The PDK used here is IHP SG13G2 with a modified .lib file: the timing, capacitance and power values were changed, while the .lef, .gds and wire RC files are unchanged. All results below are for the modified .lib, and differ from what the original PDK gives.

### src/rtl/qpsk_symbol_mapper.sv
// QPSK symbol mapper: captures one 4-bit I word and one 4-bit Q word, then emits
// four symbols of +/-AMP, each held SYM_LEN clocks, followed by a one-cycle frame_done.
module qpsk_symbol_mapper #(
   parameter int SYM_LEN = 8,
   parameter int AMP     = 64
) (
   input  logic              clk,
   input  logic              reset,
   input  logic [3:0]        eve_word,
   input  logic [3:0]        odd_word,
   input  logic              eve_valid,
   input  logic              odd_valid,
   output logic              ack,
   output logic signed [7:0] i_level,
   output logic signed [7:0] q_level,
   output logic              sym_valid,
   output logic [1:0]        sym_index,
   output logic              busy,
   output logic              frame_done
);

   localparam int              CW       = (SYM_LEN > 1) ? $clog2(SYM_LEN) : 1;
   localparam logic [CW-1:0]   CNT_LAST = CW'(SYM_LEN - 1);
   localparam logic signed [7:0] LVL_POS = 8'(AMP);
   localparam logic signed [7:0] LVL_NEG = 8'(-AMP);

   typedef enum logic [1:0] {IDLE, EMIT, DONE} state_t;

   state_t        state_q, state_d;
   logic [3:0]    eve_q, eve_d;
   logic [3:0]    odd_q, odd_d;
   logic [CW-1:0] cnt_q, cnt_d;
   logic [1:0]    idx_q, idx_d;
   logic          capture;

   function automatic logic signed [7:0] map_bit(input logic b);
      return b ? LVL_NEG : LVL_POS;
   endfunction

   // NOTE: every signal driven here gets a default first so no path leaves it unassigned (no latches).
   always_comb begin
      state_d = state_q;
      eve_d   = eve_q;
      odd_d   = odd_q;
      cnt_d   = cnt_q;
      idx_d   = idx_q;
      capture = 1'b0;
      unique case (state_q)
         IDLE: begin
            if (eve_valid && odd_valid) begin
               capture = 1'b1;
               eve_d   = eve_word;
               odd_d   = odd_word;
               cnt_d   = '0;
               idx_d   = '0;
               state_d = EMIT;
            end
         end
         EMIT: begin
            if (cnt_q == CNT_LAST) begin
               cnt_d = '0;
               idx_d = idx_q + 2'd1;
               if (idx_q == 2'd3) state_d = DONE;
            end else begin
               cnt_d = cnt_q + CW'(1);
            end
         end
         DONE:    state_d = IDLE;
         default: state_d = IDLE;
      endcase
   end

   // NOTE: sequential state uses non-blocking assignments so all registers update from pre-edge values.
   always_ff @(posedge clk or negedge reset) begin
      if (!reset) begin
         state_q <= IDLE;
         eve_q   <= '0;
         odd_q   <= '0;
         cnt_q   <= '0;
         idx_q   <= '0;
      end else begin
         state_q <= state_d;
         eve_q   <= eve_d;
         odd_q   <= odd_d;
         cnt_q   <= cnt_d;
         idx_q   <= idx_d;
      end
   end

   // Output stage decodes the current state, so levels trail the capture edge by one clock.
   always_ff @(posedge clk or negedge reset) begin
      if (!reset) begin
         ack        <= 1'b0;
         i_level    <= '0;
         q_level    <= '0;
         sym_valid  <= 1'b0;
         sym_index  <= '0;
         busy       <= 1'b0;
         frame_done <= 1'b0;
      end else begin
         ack        <= capture;
         sym_valid  <= (state_q == EMIT);
         busy       <= (state_q != IDLE);
         frame_done <= (state_q == DONE);
         if (state_q == EMIT) begin
            i_level   <= map_bit(eve_q[idx_q]);
            q_level   <= map_bit(odd_q[idx_q]);
            sym_index <= idx_q;
         end else begin
            i_level   <= '0;
            q_level   <= '0;
            sym_index <= '0;
         end
      end
   end

endmodule
### config.mk
export PLATFORM = ihp-sg13g2
export DESIGN_NAME = qpsk_symbol_mapper
export DESIGN_NICKNAME = d
export VERILOG_FILES = /design/src/rtl/qpsk_symbol_mapper.sv
export SDC_FILE = /design/constraint.sdc
export NUM_CORES = 1
export LEC_CHECK = 0
export BUFFER_PORTS_ARGS = -buffer_cell sg13g2_buf_2
export CORE_AREA = 24 24 87 90
export CTS_BUF_LIST = sg13g2_buf_8
export CTS_CLUSTER_DIAMETER = 50
export CTS_CLUSTER_SIZE = 8
export DETAILED_ROUTE_END_ITERATION = 6
export DIE_AREA = 0 0 111 114
export LIB_FILES = /design/modified/sg13g2_stdcell_typ_1p20V_25C.lib
export PLACE_DENSITY = 0.78
export SETUP_SLACK_MARGIN = 0.3
export SKIP_CTS_REPAIR_TIMING = 1
export SLEW_MARGIN = 15
export SYNTH_ARGS = -nofsm -noshare
export SYNTH_HDL_FRONTEND = slang
export SYNTH_SLANG_ARGS = --single-unit
### constraint.sdc
create_clock -name clk -period 2.2 [get_ports clk]
set_input_delay 0.55 -clock clk [delete_from_list [all_inputs] [get_ports clk]]
set_output_delay 0.55 -clock clk [all_outputs]
set_load 0.1 [all_outputs]
### ihp-sg13g2_excerpts/config.mk
# Excerpt of ihp-sg13g2/config.mk
# The design's config.mk overrides what is set with ?=.
export DONT_USE_CELLS += \
sg13g2_lgcp_1 \
sg13g2_sighold \
sg13g2_slgcp_1 \
sg13g2_dfrbp_2
export CORE_MARGIN ?= 17.5
export PLACE_DENSITY ?= 0.65
export MIN_ROUTING_LAYER    ?= Metal2
export MAX_ROUTING_LAYER    ?= Metal5
### ihp-sg13g2_excerpts/tech.lef
# Excerpt of ihp-sg13g2/lef/sg13g2_tech.lef
LAYER Metal1
  TYPE ROUTING ;
  DIRECTION HORIZONTAL ;
  PITCH 0.42 ;
  WIDTH 0.16 ;
END Metal1
LAYER Metal2
  TYPE ROUTING ;
  DIRECTION VERTICAL ;
  PITCH 0.48 ;
  WIDTH 0.20 ;
END Metal2
LAYER Metal3
  TYPE ROUTING ;
  DIRECTION HORIZONTAL ;
  PITCH 0.42 ;
  WIDTH 0.20 ;
END Metal3
LAYER Metal4
  TYPE ROUTING ;
  DIRECTION VERTICAL ;
  PITCH 0.48 ;
  WIDTH 0.20 ;
END Metal4
LAYER Metal5
  TYPE ROUTING ;
  DIRECTION HORIZONTAL ;
  PITCH 0.42 ;
  WIDTH 0.20 ;
END Metal5
# Excerpt of ihp-sg13g2/lef/sg13g2_stdcell.lef
SITE CoreSite
  CLASS CORE ;
  SIZE 0.48 BY 3.78 ;
END CoreSite
### ihp-sg13g2_excerpts/setRC.tcl
# Excerpt of ihp-sg13g2/setRC.tcl
# kohm/um and pF/um, for estimates until the routed wires are extracted.
set_layer_rc -layer Metal2 -resistance 2.53519E-03 -capacitance 1.69121E-04
set_layer_rc -layer Metal3 -resistance 1.54329E-03 -capacitance 1.82832E-04
set_layer_rc -layer Metal4 -resistance 6.31424E-04 -capacitance 1.66454E-04
set_layer_rc -layer Metal5 -resistance 6.84051E-04 -capacitance 8.57431E-05
set_wire_rc -signal -resistance 2.07259E-03 -capacitance 1.73072E-04
set_wire_rc -clock -resistance 2.48603E-03 -capacitance 1.44812E-04
### ihp-sg13g2_excerpts/modified/cells.lib
/* Modified .lib (not the original IHP SG13G2 values) */
/* An excerpt, not the whole library; the values are the modified ones that the flow read. It holds,
   for a selection of cell families, the type with the most instances after synthesis of run 1. Some
   cells of the worst setup path after synthesis of run 1 are included. Delay tables are given for
   some arcs of that path, cut to the rows and columns near its slews and loads. The other tables
   are samples, cut to their first index points. Everything else is left out. */
/* /design/modified/sg13g2_stdcell_typ_1p20V_25C.lib (modified) */
library (sg13g2_stdcell_typ_1p20V_25C) {
  delay_model : table_lookup;
  capacitive_load_unit (1,pf);
  leakage_power_unit : "1pW";
  time_unit : "1ns";
  voltage_unit : "1V";
  nom_voltage : 1.2;
  power_lut_template (POWER_7x7ds1) {
    variable_1 : input_transition_time;
    variable_2 : total_output_net_capacitance;
  }
  lu_table_template (TIMING_DELAY_7x7ds1) {
    variable_1 : input_net_transition;
    variable_2 : total_output_net_capacitance;
  }
  power_lut_template (passive_POWER_7x1ds1) {
    variable_1 : input_transition_time;
  }
  cell (sg13g2_a21oi_1) {
    area : 9.072;
    cell_leakage_power : 249.56;
    pin (Y) {
      direction : "output";
      function : "!((A1*A2)+B1)";
      timing () {
        related_pin : "A1";
        timing_sense : negative_unate;
        timing_type : combinational;
        cell_rise (TIMING_DELAY_7x7ds1) {
          index_1 ("0.0186, 0.0966, 0.174");
          index_2 ("0.001, 0.0234");
          values ( \
            "0.055354, 0.21087", \
            "0.0857244, 0.249171", \
            "0.102349, 0.281373" \
          );
        }
      }
    }
    pin (A1) {
      direction : "input";
      capacitance : 0.00289336;
      rise_capacitance : 0.00286648;
      fall_capacitance : 0.00292024;
    }
    pin (A2) {
      direction : "input";
      capacitance : 0.00292751;
      rise_capacitance : 0.00297199;
      fall_capacitance : 0.00288303;
    }
    pin (B1) {
      direction : "input";
      capacitance : 0.00276316;
      rise_capacitance : 0.00283085;
      fall_capacitance : 0.00269548;
    }
  }
  cell (sg13g2_and2_1) {
    area : 9.072;
    cell_leakage_power : 298.614;
    pin (X) {
      direction : "output";
      function : "(A*B)";
      timing () {
        related_pin : "A";
        timing_sense : positive_unate;
        timing_type : combinational;
        cell_rise (TIMING_DELAY_7x7ds1) {
          index_1 ("0.0186, 0.0966");
          index_2 ("0.001, 0.0234, 0.039");
          values ( \
            "0.0742532, 0.151292, 0.200239", \
            "0.110306, 0.188434, 0.237297" \
          );
        }
      }
    }
    pin (A) {
      direction : "input";
      capacitance : 0.00233916;
      rise_capacitance : 0.00234082;
      fall_capacitance : 0.00233748;
    }
    pin (B) {
      direction : "input";
      capacitance : 0.00233323;
      rise_capacitance : 0.00238234;
      fall_capacitance : 0.00228412;
    }
  }
  cell (sg13g2_buf_1) {
    area : 7.2576;
    cell_leakage_power : 178.714;
    pin (X) {
      direction : "output";
      function : "A";
      timing () {
        related_pin : "A";
        timing_sense : positive_unate;
        timing_type : combinational;
        cell_rise (TIMING_DELAY_7x7ds1) {
          index_1 ("0.3294, 0.6408");
          index_2 ("0.0648, 0.108");
          values ( \
            "0.444916, 0.612961", \
            "0.509092, 0.676512" \
          );
        }
      }
      internal_power () {
        related_pin : "A";
        rise_power (POWER_7x7ds1) {
          index_1 ("0.0186, 0.0966");
          index_2 ("0.001, 0.0234, 0.039");
          values ( \
            "0.005943, 0.0063694, 0.00635845", \
            "0.00566077, 0.00601027, 0.00609015" \
          );
        }
      }
    }
    pin (A) {
      direction : "input";
      capacitance : 0.00205968;
      rise_capacitance : 0.00208638;
      fall_capacitance : 0.00203299;
    }
  }
  cell (sg13g2_dfrbpq_1) {
    area : 48.9888;
    cell_leakage_power : 1026.14;
    pin (Q) {
      direction : "output";
      function : "IQ";
      timing () {
        related_pin : "CLK";
        timing_sense : non_unate;
        timing_type : rising_edge;
        cell_rise (TIMING_DELAY_7x7ds1) {
          index_1 ("0.0186, 0.0966, 0.174");
          index_2 ("0.0648, 0.108");
          values ( \
            "0.393988, 0.533852", \
            "0.438336, 0.578292", \
            "0.468201, 0.608115" \
          );
        }
      }
    }
    pin (CLK) {
      direction : "input";
      capacitance : 0.00293586;
      rise_capacitance : 0.00314751;
      fall_capacitance : 0.00268893;
      internal_power () {
        rise_power (passive_POWER_7x1ds1) {
          index_1 ("0.0186, 0.0966, 0.174");
          values ( \
            "0.00905838, 0.00874161, 0.00876326" \
          );
        }
      }
    }
    pin (D) {
      direction : "input";
      capacitance : 0.0015048;
      rise_capacitance : 0.0014941;
      fall_capacitance : 0.0015155;
    }
    pin (RESET_B) {
      direction : "input";
      capacitance : 0.00539186;
      rise_capacitance : 0.00540239;
      fall_capacitance : 0.00538308;
    }
    ff (IQ,IQN) {
      clear : "RESET_B'";
      clocked_on : "CLK";
      next_state : "D";
    }
  }
  cell (sg13g2_inv_1) {
    area : 5.4432;
    cell_leakage_power : 149.318;
    pin (Y) {
      direction : "output";
      function : "!(A)";
      timing () {
        related_pin : "A";
        timing_sense : negative_unate;
        timing_type : combinational;
        cell_rise (TIMING_DELAY_7x7ds1) {
          index_1 ("0.0186, 0.0966, 0.174");
          index_2 ("0.001, 0.0234");
          values ( \
            "0.0275567, 0.113762", \
            "0.0533768, 0.170688", \
            "0.0662755, 0.21578" \
          );
        }
      }
    }
    pin (A) {
      direction : "input";
      capacitance : 0.00318287;
      rise_capacitance : 0.00324031;
      fall_capacitance : 0.00312544;
    }
  }
  cell (sg13g2_mux2_1) {
    area : 18.144;
    cell_leakage_power : 561.653;
    pin (X) {
      direction : "output";
      function : "(!S*A0)+(S*A1)";
      timing () {
        related_pin : "A0";
        timing_sense : positive_unate;
        timing_type : combinational;
        cell_rise (TIMING_DELAY_7x7ds1) {
          index_1 ("0.0186, 0.0966");
          index_2 ("0.001, 0.0234, 0.039");
          values ( \
            "0.0762072, 0.144328, 0.187146", \
            "0.110464, 0.178905, 0.221816" \
          );
        }
      }
      internal_power () {
        related_pin : "S";
        rise_power (POWER_7x7ds1) {
          index_1 ("0.0186, 0.0966, 0.174");
          index_2 ("0.001, 0.0234, 0.039");
          values ( \
            "0.00762449, 0.00794419, 0.00796729", \
            "0.00754776, 0.00785125, 0.00790031", \
            "0.00752155, 0.00776557, 0.00781732" \
          );
        }
      }
    }
    pin (A0) {
      direction : "input";
      capacitance : 0.00275274;
      rise_capacitance : 0.00279478;
      fall_capacitance : 0.0027107;
    }
    pin (A1) {
      direction : "input";
      capacitance : 0.00285576;
      rise_capacitance : 0.00289763;
      fall_capacitance : 0.0028139;
    }
    pin (S) {
      direction : "input";
      capacitance : 0.00499981;
      rise_capacitance : 0.00504562;
      fall_capacitance : 0.00495399;
    }
  }
  cell (sg13g2_nand3_1) {
    area : 9.072;
    cell_leakage_power : 168.267;
    pin (Y) {
      direction : "output";
      function : "!(A*B*C)";
      timing () {
        related_pin : "A";
        timing_sense : negative_unate;
        timing_type : combinational;
        cell_rise (TIMING_DELAY_7x7ds1) {
          index_1 ("0.0186, 0.0966");
          index_2 ("0.001, 0.0234, 0.039");
          values ( \
            "0.0263872, 0.0920688, 0.136605", \
            "0.050773, 0.136339, 0.182307" \
          );
        }
      }
    }
    pin (A) {
      direction : "input";
      capacitance : 0.00218863;
      rise_capacitance : 0.00221596;
      fall_capacitance : 0.00216129;
    }
    pin (B) {
      direction : "input";
      capacitance : 0.00228721;
      rise_capacitance : 0.00236733;
      fall_capacitance : 0.00220709;
    }
    pin (C) {
      direction : "input";
      capacitance : 0.00226417;
      rise_capacitance : 0.00235619;
      fall_capacitance : 0.00217215;
    }
  }
  cell (sg13g2_nor2_1) {
    area : 7.2576;
    cell_leakage_power : 118.581;
    pin (Y) {
      direction : "output";
      function : "!(A+B)";
      timing () {
        related_pin : "A";
        timing_sense : negative_unate;
        timing_type : combinational;
        cell_rise (TIMING_DELAY_7x7ds1) {
          index_1 ("0.0186, 0.0966, 0.174");
          index_2 ("0.001, 0.0234, 0.039");
          values ( \
            "0.0587271, 0.242084, 0.367774", \
            "0.0918548, 0.285656, 0.411769", \
            "0.109855, 0.323674, 0.451396" \
          );
        }
      }
    }
    pin (A) {
      direction : "input";
      capacitance : 0.00234132;
      rise_capacitance : 0.00231938;
      fall_capacitance : 0.00236327;
    }
    pin (B) {
      direction : "input";
      capacitance : 0.00224768;
      rise_capacitance : 0.00230443;
      fall_capacitance : 0.00219091;
    }
  }
  cell (sg13g2_o21ai_1) {
    area : 9.072;
    cell_leakage_power : 254.546;
    pin (Y) {
      direction : "output";
      function : "!((A1+A2)*B1)";
      timing () {
        related_pin : "A1";
        timing_sense : negative_unate;
        timing_type : combinational;
        cell_rise (TIMING_DELAY_7x7ds1) {
          index_1 ("0.0186, 0.0966, 0.174");
          index_2 ("0.001, 0.0234, 0.039");
          values ( \
            "0.0795414, 0.266116, 0.393871", \
            "0.113464, 0.304678, 0.43277", \
            "0.135522, 0.33768, 0.466241" \
          );
        }
      }
    }
    pin (A1) {
      direction : "input";
      capacitance : 0.00276467;
      rise_capacitance : 0.00284063;
      fall_capacitance : 0.00268871;
    }
    pin (A2) {
      direction : "input";
      capacitance : 0.00273929;
      rise_capacitance : 0.00289258;
      fall_capacitance : 0.002586;
    }
    pin (B1) {
      direction : "input";
      capacitance : 0.0026319;
      rise_capacitance : 0.00270569;
      fall_capacitance : 0.0025581;
    }
  }
  cell (sg13g2_or4_1) {
    area : 14.5152;
    cell_leakage_power : 274.281;
    pin (X) {
      direction : "output";
      function : "(A+B+C+D)";
      timing () {
        related_pin : "A";
        timing_sense : positive_unate;
        timing_type : combinational;
        cell_rise (TIMING_DELAY_7x7ds1) {
          index_1 ("0.0186, 0.0966, 0.174");
          index_2 ("0.001, 0.0234, 0.039");
          values ( \
            "0.0776825, 0.15777, 0.208582", \
            "0.127224, 0.207136, 0.257966", \
            "0.161459, 0.24279, 0.293435" \
          );
        }
      }
    }
    pin (A) {
      direction : "input";
      capacitance : 0.00261373;
      rise_capacitance : 0.00262703;
      fall_capacitance : 0.00260043;
    }
    pin (B) {
      direction : "input";
      capacitance : 0.00252212;
      rise_capacitance : 0.00255757;
      fall_capacitance : 0.00248668;
    }
    pin (C) {
      direction : "input";
      capacitance : 0.00248903;
      rise_capacitance : 0.00254052;
      fall_capacitance : 0.00243755;
    }
    pin (D) {
      direction : "input";
      capacitance : 0.00240611;
      rise_capacitance : 0.00251144;
      fall_capacitance : 0.00230079;
    }
  }
  cell (sg13g2_tielo) {
    area : 7.2576;
    cell_leakage_power : 65.9467;
    pin (L_LO) {
      direction : "output";
      function : "0";
    }
  }
  cell (sg13g2_xnor2_1) {
    area : 14.5152;
    cell_leakage_power : 449.912;
    pin (Y) {
      direction : "output";
      function : "!(A^B)";
      timing () {
        related_pin : "A";
        timing_sense : non_unate;
        timing_type : combinational;
        cell_rise (TIMING_DELAY_7x7ds1) {
          index_1 ("0.0186, 0.0966");
          index_2 ("0.001, 0.0234, 0.039");
          values ( \
            "0.0435169, 0.149132, 0.221078", \
            "0.0655502, 0.174866, 0.247103" \
          );
        }
      }
    }
    pin (A) {
      direction : "input";
      capacitance : 0.00432878;
      rise_capacitance : 0.00435433;
      fall_capacitance : 0.00430322;
    }
    pin (B) {
      direction : "input";
      capacitance : 0.003918;
      rise_capacitance : 0.0039344;
      fall_capacitance : 0.0039016;
    }
  }
}
(results with the modified .lib)
; After elaboration in Yosys (flattened, before gate mapping)
; Index checks and enable logic that the tools add are counted.
[classes]
addsub = 2
order_cmp = 1
n_eq_ne = 7
mux = 21
reduce_logical = 8
[ops]
columns = operator, n
row1 = $mux W8, 4
row2 = $mux W2, 6
row3 = $pmux W2 S2, 2
row4 = $mux W3, 2
row5 = $ne A2 B2 Y1 const B, 3
row6 = $pmux W3 S2, 1
row7 = $reduce_and A3 Y1, 2
row8 = $bmux W1 S2, 2
row9 = $eq A2 B2 Y1 const B, 2
row10 = $mux W1, 4
row11 = $reduce_and A2 Y1, 2
row12 = $reduce_bool A2 Y1, 2
row13 = $add A3 B1 Y3 const B, 1
row14 = $eq A3 B3 Y1 const B, 1
row15 = $lt A2 B3 Y1 const B, 1
row16 = $add A2 B1 Y2 const B, 1
row17 = $eq A2 B1 Y1 const B, 1
row18 = $logic_not A2 Y1, 1
row19 = $logic_and A1 B1 Y1, 1
[totals]
register_bits = 37
input_bits = 12
output_inout_bits = 22
word_cells = 51

; Depth between registers and ports, before layout
; Gate-level depths: netlist of run 1.
[logic_depth]
ltp_word = 4
depth_mapped = 4
ltp_nobuf = 3

; Least setup slack after synthesis of run 1
; OpenSTA, ideal clock, no wires.
[synth_path]
path_kind = flip-flop to output port
start = register q_level[6] (netlist name)
end = output i_level[6]
arrival_ps = 1127
required_time_ps = 1650
path_slack_ps = 523
stages_incl_launch_ff = 2
n_path_buf = 1
cell_sequence = dfrbpq_1 buf_1
[synth_rtl]
columns = element, line
row1 = to (decl), 14  ; output logic signed [7:0] i_level,

; Worst setup path in the final report of run 1
[layout_path]
start = register q_level[6]
end = output q_level[6]
[layout_rtl]
columns = element, line
row1 = from (decl), 15  ; output logic signed [7:0] q_level,
row2 = from (signal assigned), 107  ; q_level <= map_bit(odd_q[idx_q]);
; No word-level cell between the ends.

; Use of the excerpt's cells after synthesis of run 1
[synth_cells_by_type]
columns = cell, n, area_um2
row1 = dfrbpq_1, 23, 1126.7
row2 = buf_1, 14, 101.6
row3 = mux2_1, 9, 163.3
row4 = and2_1, 5, 45.4
row5 = o21ai_1, 5, 45.4
row6 = a21oi_1, 4, 36.3
row7 = nor2_1, 4, 29.0
row8 = inv_1, 4, 21.8
row9 = nand3_1, 3, 27.2
row10 = or4_1, 1, 14.5
row11 = xnor2_1, 1, 14.5
row12 = tielo, 1, 7.3
row13 = types not in the excerpt (9), 14, 243.1
row14 = total, 88, 1876.1

; Slew, load and delay along the worst setup path after synthesis of run 1
; OpenSTA, ideal clock, no wires.
[synth_launch]
path_kind = flip-flop to output port
launch_clk_at_ns = 0.0000
[synth_arcs]
columns = cell, pins, edge_in_out, in_slew_ns, output_load_pF, arc_delay_ns, out_arrival_ns
row1 = dfrbpq_1, CLK -> Q, rise -> rise, 0.0000, 0.1042, 0.5109, 0.5109
row2 = buf_1, A -> X, rise -> rise, 0.4995, 0.1000, 0.6166, 1.1275
[synth_path_end]
arrival_ns = 1.1275
required_time_ns = 1.6500
path_slack_ns = 0.5225

(results with the modified .lib)
==> run metrics, run 1 <==
outcome=complete, no violations; Die Y=~110 um; 1st-pass router iterations=3; Top Family by Delay on Critical Path=buffers and inverters; number of H-tree levels=2; reg2reg start=state_q[0]; Synth Register Bits=23; share of layout cells above drive strength 1=0.254; number of buffers created by CTS=5; CTS tree=done; Syn Inst Count=between 80 and 90; Final Max Tran Viols=0; crit end category=primary output; vias per cell=about 5.3; HP Class=reg2reg; DRT Wirelength=~3000 um; root buf cell=buf_8; final setup violation count=0; Final Hold Fails=0; worst slew pin tran=321 ps; final hold slack=between 300 and 400 ps; Worst Setup Start Kind=flop; leakage power=around 160 nW; Synth area leader=dfrbpq_1; Area Overhead vs Synth=13.7%; syn_area_per_cell=21.3 um2; max-fanout violation count=0; global-route wire length before repair=about 4600 um; Reg2Reg Depth=4; synth unique cells=21; num rows=16; GR Overflow Total=0; R2R setup slack=1040 ps; min-delay src=eve_q[0]; Remaining DRCs=0; number of global-route vias before repair=between 600 and 700; register area=between 0.001 and 0.0015 mm2; via count=~600; CP Data Arrival Time=approximately 740 ps; Max stage delay on crit path=310 ps; RSZ-0062 raised after global routing=no; Clock Pin Slew Worst Setup and Hold Paths=~40 ps; Well Taps=0; Final Critical Period=~1300 ps; I/O Buffers=21; Worst Path Max Fanout=3; Tcrit/Tclk final=0.586; maxcap violations=0; largest net degree at the start of global routing=9; GR Util All Layers=0.0349; Slew headroom=0.872; # fillers=about 200; Seq/Total Area, Yosys=0.601; CTS Buffer Depth=2; Mapped Area=approximately 0.0019 mm2; Multi-input gate area=about 550 um2; Post-DRT Antenna Nets=0; initial antenna violation count=0; DR WL/cell=between 20 and 30 um; hold path depth=1; largest cells by area after synthesis=dfrbpq_1, mux2_1, buf_1, mux4_1, buf_8; Highest Clock Rate=0.776 GHz; Die W=111 um; die area=around 0.013 mm2; core area=about 0.0038 mm2; PwrDens=744 mW/mm2; crit path kind=reg2out; post-DP HPWL=approximately 2500 um; Layout Nets=roughly 130; Buf+Inv Stages, Crit Path=1; clock skew=a little under 3 ps; WHS Endpoint=eve_q[0]; gp weighted congestion=~0.53; synth warn=1; DRT iter0 DRCs=44; RR Endpoint=odd_q[3]; CP Cell Sequence=buf_2; # IOs=34; n_diodes=0; Worst VDD drop=between 2 and 2.5 mV; Crit-path slowest cell=buf_2; worst-skew pair later-pin latency=~200 ps; Clock Sinks=23; post-route setup TNS=0 ps; top-area cell type share of the netlist area=0.601; Initial Util=0.493; WP data required=between 1500 and 2000 ps
[through the flow]
step,cell area [um2],std cells,setup WS (ps),util,total power [mW]
global placement,2010,108,713,0.529,1.31
floorplan,1960,99,523,-,1.26
detailed placement,2010,108,698,0.529,1.33
global route,2130,114,857,0.561,1.66
finish,2130,114,911,0.561,1.59
CTS,2130,114,894,0.561,1.60
[cells by family after synthesis]
kind of cell              count (synthesis)  synth area share
DFF                                      23             0.601
and+or+nand+nor                          22             0.113
buffers and inverters                    21             0.103
muxes                                    11             0.128
AOI/OAI and AO/OA                         9            0.0435
xor gates and xnor gates                  1           0.00774
other                                     1           0.00387
[power by group]
| group | internal, mW | switching (mW) |
|---|---|---|
| Sequential | 0.663 | 0.0748 |
| Clock | 0.175 | 0.0963 |
| Combinational | 0.191 | 0.387 |
| Total | 1.03 | 0.559 |
[final cells by class]
cell class / count / share of cell area
Sequential cell: 23 / 0.528
Multi-Input combinational cell: 43 / 0.257
Timing Repair Buffer: 26 / 0.106
Clock buffer: 5 / 0.0553
Tie cell: 12 / 0.0408
Inverter: 4 / 0.0102
Clock inverter: 1 / 0.00255
[cell usage after synthesis]
cell type  number
nor2b_2         1
nand4_1         1
xnor2_1         1
and2_2          1
a21oi_1         4
nand3_1         3
nor2_2          1
dfrbpq_1       23
buf_8           3
o21ai_1         5
or4_1           1
nor2_1          4
tielo           1
inv_1           4
and3_1          2
nand2_1         1
mux2_1          9
mux4_1          2
nor2b_1         2
buf_1          14
and2_1          5
[metal layers]
metal,global-route usage,wire length (um)
Metal5,0,0
Metal3,0.0580,1430
Metal2,0.0852,1550
Metal4,0,4
[sequential cells by signal, summed over array words and instances (netlist names)]
name,count
odd_q,4
q_level,2
cnt_q,3
ack,1
sym_index,2
busy,1
i_level,1
idx_q,2
state_q,2
eve_q,4
frame_done,1
[worst max-delay path by stage]
stage | start | endpoint | slack, ps | cells past startpoint
detailed placement | odd_valid | odd_q[0] | 700 | 5
global placement | odd_valid | odd_q[0] | 710 | 5
floorplan | q_level[6] | i_level[6] | 520 | 1
global route | odd_valid | odd_q[2] | 860 | 5
CTS | q_level[6] | sym_valid | 890 | 1
finish | q_level[6] | q_level[6] | 910 | 1
[cell usage in the layout, fill, tap and decap left out, drive strengths merged]
master  Yosys  routed
buf        17      31
dfrbpq     23      23
tielo       1      12
mux2        9       9
and2        6       6
inv         4       5
o21ai       5       5
nor2        5       5
a21oi       4       4
nand3       3       3
nor2b       3       3
mux4        2       2
and3        2       2
nand2       1       1
or4         1       1
nand4       1       1
xnor2       1       1
Note: power is estimated with default switching activity, not from simulation.
==> run 2, diff against run 1 <==
==> constraint.sdc (replaced) <==
create_clock -name clk -period 1.25 [get_ports clk]
set_input_delay 0.3125 -clock clk [delete_from_list [all_inputs] [get_ports clk]]
set_output_delay 0.3125 -clock clk [all_outputs]
set_load 0.1 [all_outputs]
(results with the modified .lib)
==> run 2 against run 1 <==
  * Sequential cell count is the same
  * Count of clock-buffer cells in the layout is the same
  * Die area is the same
  * Final cell count grew 3.5%
  * Core utilization grew 4.6 points
  * Sequential power grew 80%
  * Worst setup slack lost 640 ps
  * Wire length grew 0.70%
==> run metrics, run 2 (synthesis gave the netlist of run 1 again) <==
RSZ-0062 raised after global routing=yes; gp weighted congestion=roughly 0.55; DRT iter0 DRCs=35; Die W=approximately 110 um; Clock Pin Slew Worst Setup and Hold Paths=40 ps; WP data required=between 900 and 1000 ps; final hold slack=roughly 330 ps; HP Class=in2reg; crit path kind=reg2out; top layer in use=Metal4; CTS tree=done; Slew headroom=0.898; share of layout cells above drive strength 1=0.314; Worst VDD drop=between 7 and 8 mV; core area=~0.0038 mm2; final core utilization=0.607; num rows=16; Metal4 routed WL=35 um; Crit-path slowest cell=dfrbpq_2; Tcrit/Tclk final=0.780; vias per cell=around 5.3; post-DP HPWL=roughly 2400 um; 1st-pass router iterations=4; GR Util All Layers=0.0346; Buf+Inv Stages, Crit Path=1; Final Max Tran Viols=0; worst slew pin tran=about 260 ps; post-route setup TNS=0 ps; Die Y=between 100 and 150 um; via count=approximately 630; most common cell after layout, fill and taps aside=dfrbpq_1; Well Taps=0; Remaining DRCs=0; PwrDens=roughly 1300 mW/mm2; final setup violation count=0; CP Cell Sequence=buf_4; Area Overhead vs Synth=23.1%; number of buffers created by CTS=5; number of global-route vias before repair=661; initial antenna violation count=0; n_diodes=0; wl on Metal2=1630 um; most frequent cells in the layout=dfrbpq_1, buf_2, buf_8; CP Data Arrival Time=approximately 660 ps; dpl cells=108; clock skew=approximately 2.2 ps; Clock Sinks=23; Post-DRT Antenna Nets=0; Final Hold Fails=0; Final Critical Period=975 ps; root buf cell=buf_8; DR WL/cell=roughly 25 um; CTS Buffer Depth=2; fin cells=roughly 120; Initial Util=0.493; Largest regs=eve_q: 4 flops, odd_q: 4 flops, cnt_q: 3 flops; outcome=complete, no violations; number of H-tree levels=2; Max stage delay on crit path=230 ps; leakage power=between 150 and 200 nW; maxcap violations=0; Worst Path Max Fanout=3; pre-CTS WS=132 ps; DRT Wirelength=between 3000 and 4000 um; Top Family by Delay on Critical Path=flip-flops; routed length on Metal3=around 1300 um; worst-skew pair later-pin latency=around 200 ps; max-fanout violation count=0; largest net degree at the start of global routing=9; crit end category=primary output; die area=0.0127 mm2; Highest Clock Rate=1.03 GHz; I/O Buffers=21; # IOs=34; Layout Nets=approximately 130; global-route wire length before repair=roughly 4400 um; Worst Setup Start Kind=flop; post-route setup slack=275 ps; GR Overflow Total=0
[run 2: metrics by stage]
step                instance area (um2)  power (mW)
floorplan                          1990        2.28
global placement                   2030        2.32
detailed placement                 2030        2.34
CTS                                2160        2.82
global route                       2310        3.11
finish                             2310        2.97
[run 2: path summary, 6_finish.rpt]
path / startpoint / end / slack [ps] / cells past startpoint
worst min-delay path: odd_word[0] / odd_q[0] / 330 / 2
max in group asynchronous: reset / odd_q[1] / 570 / 2
worst min register to register: state_q[0] / frame_done / 350 / 1
worst max-delay path: q_level[6] / i_level[6] / 280 / 1
worst max register to register: state_q[0] / eve_q[3] / 310 / 4
min in group asynchronous: reset / idx_q[1] / 580 / 2
[run 2: cell type report]
| class | instances | area (um2) |
|---|---|---|
| fillers | 175 | 1490 |
| flip-flops and latches | 23 | 1130 |
| multi-input cells | 43 | 550 |
| repair buffers | 30 | 396 |
| clock buffers | 5 | 118 |
| tie cells | 12 | 87.1 |
| inverters | 4 | 21.8 |
| clock inverters | 1 | 5.44 |
[run 2: routing by layer]
| metal | up-vias | GRT usage |
|---|---|---|
| Metal4 | 0 | 0 |
| Metal2 | 274 | 0.0926 |
| Metal1 | 348 | - |
| Metal5 | - | 0 |
| Metal3 | 7 | 0.0514 |
[run 2: power by group]
part           switching (mW)  internal (mW)
combinational           0.683          0.490
clock                   0.165          0.309
sequential              0.153           1.17
total                    1.00           1.97
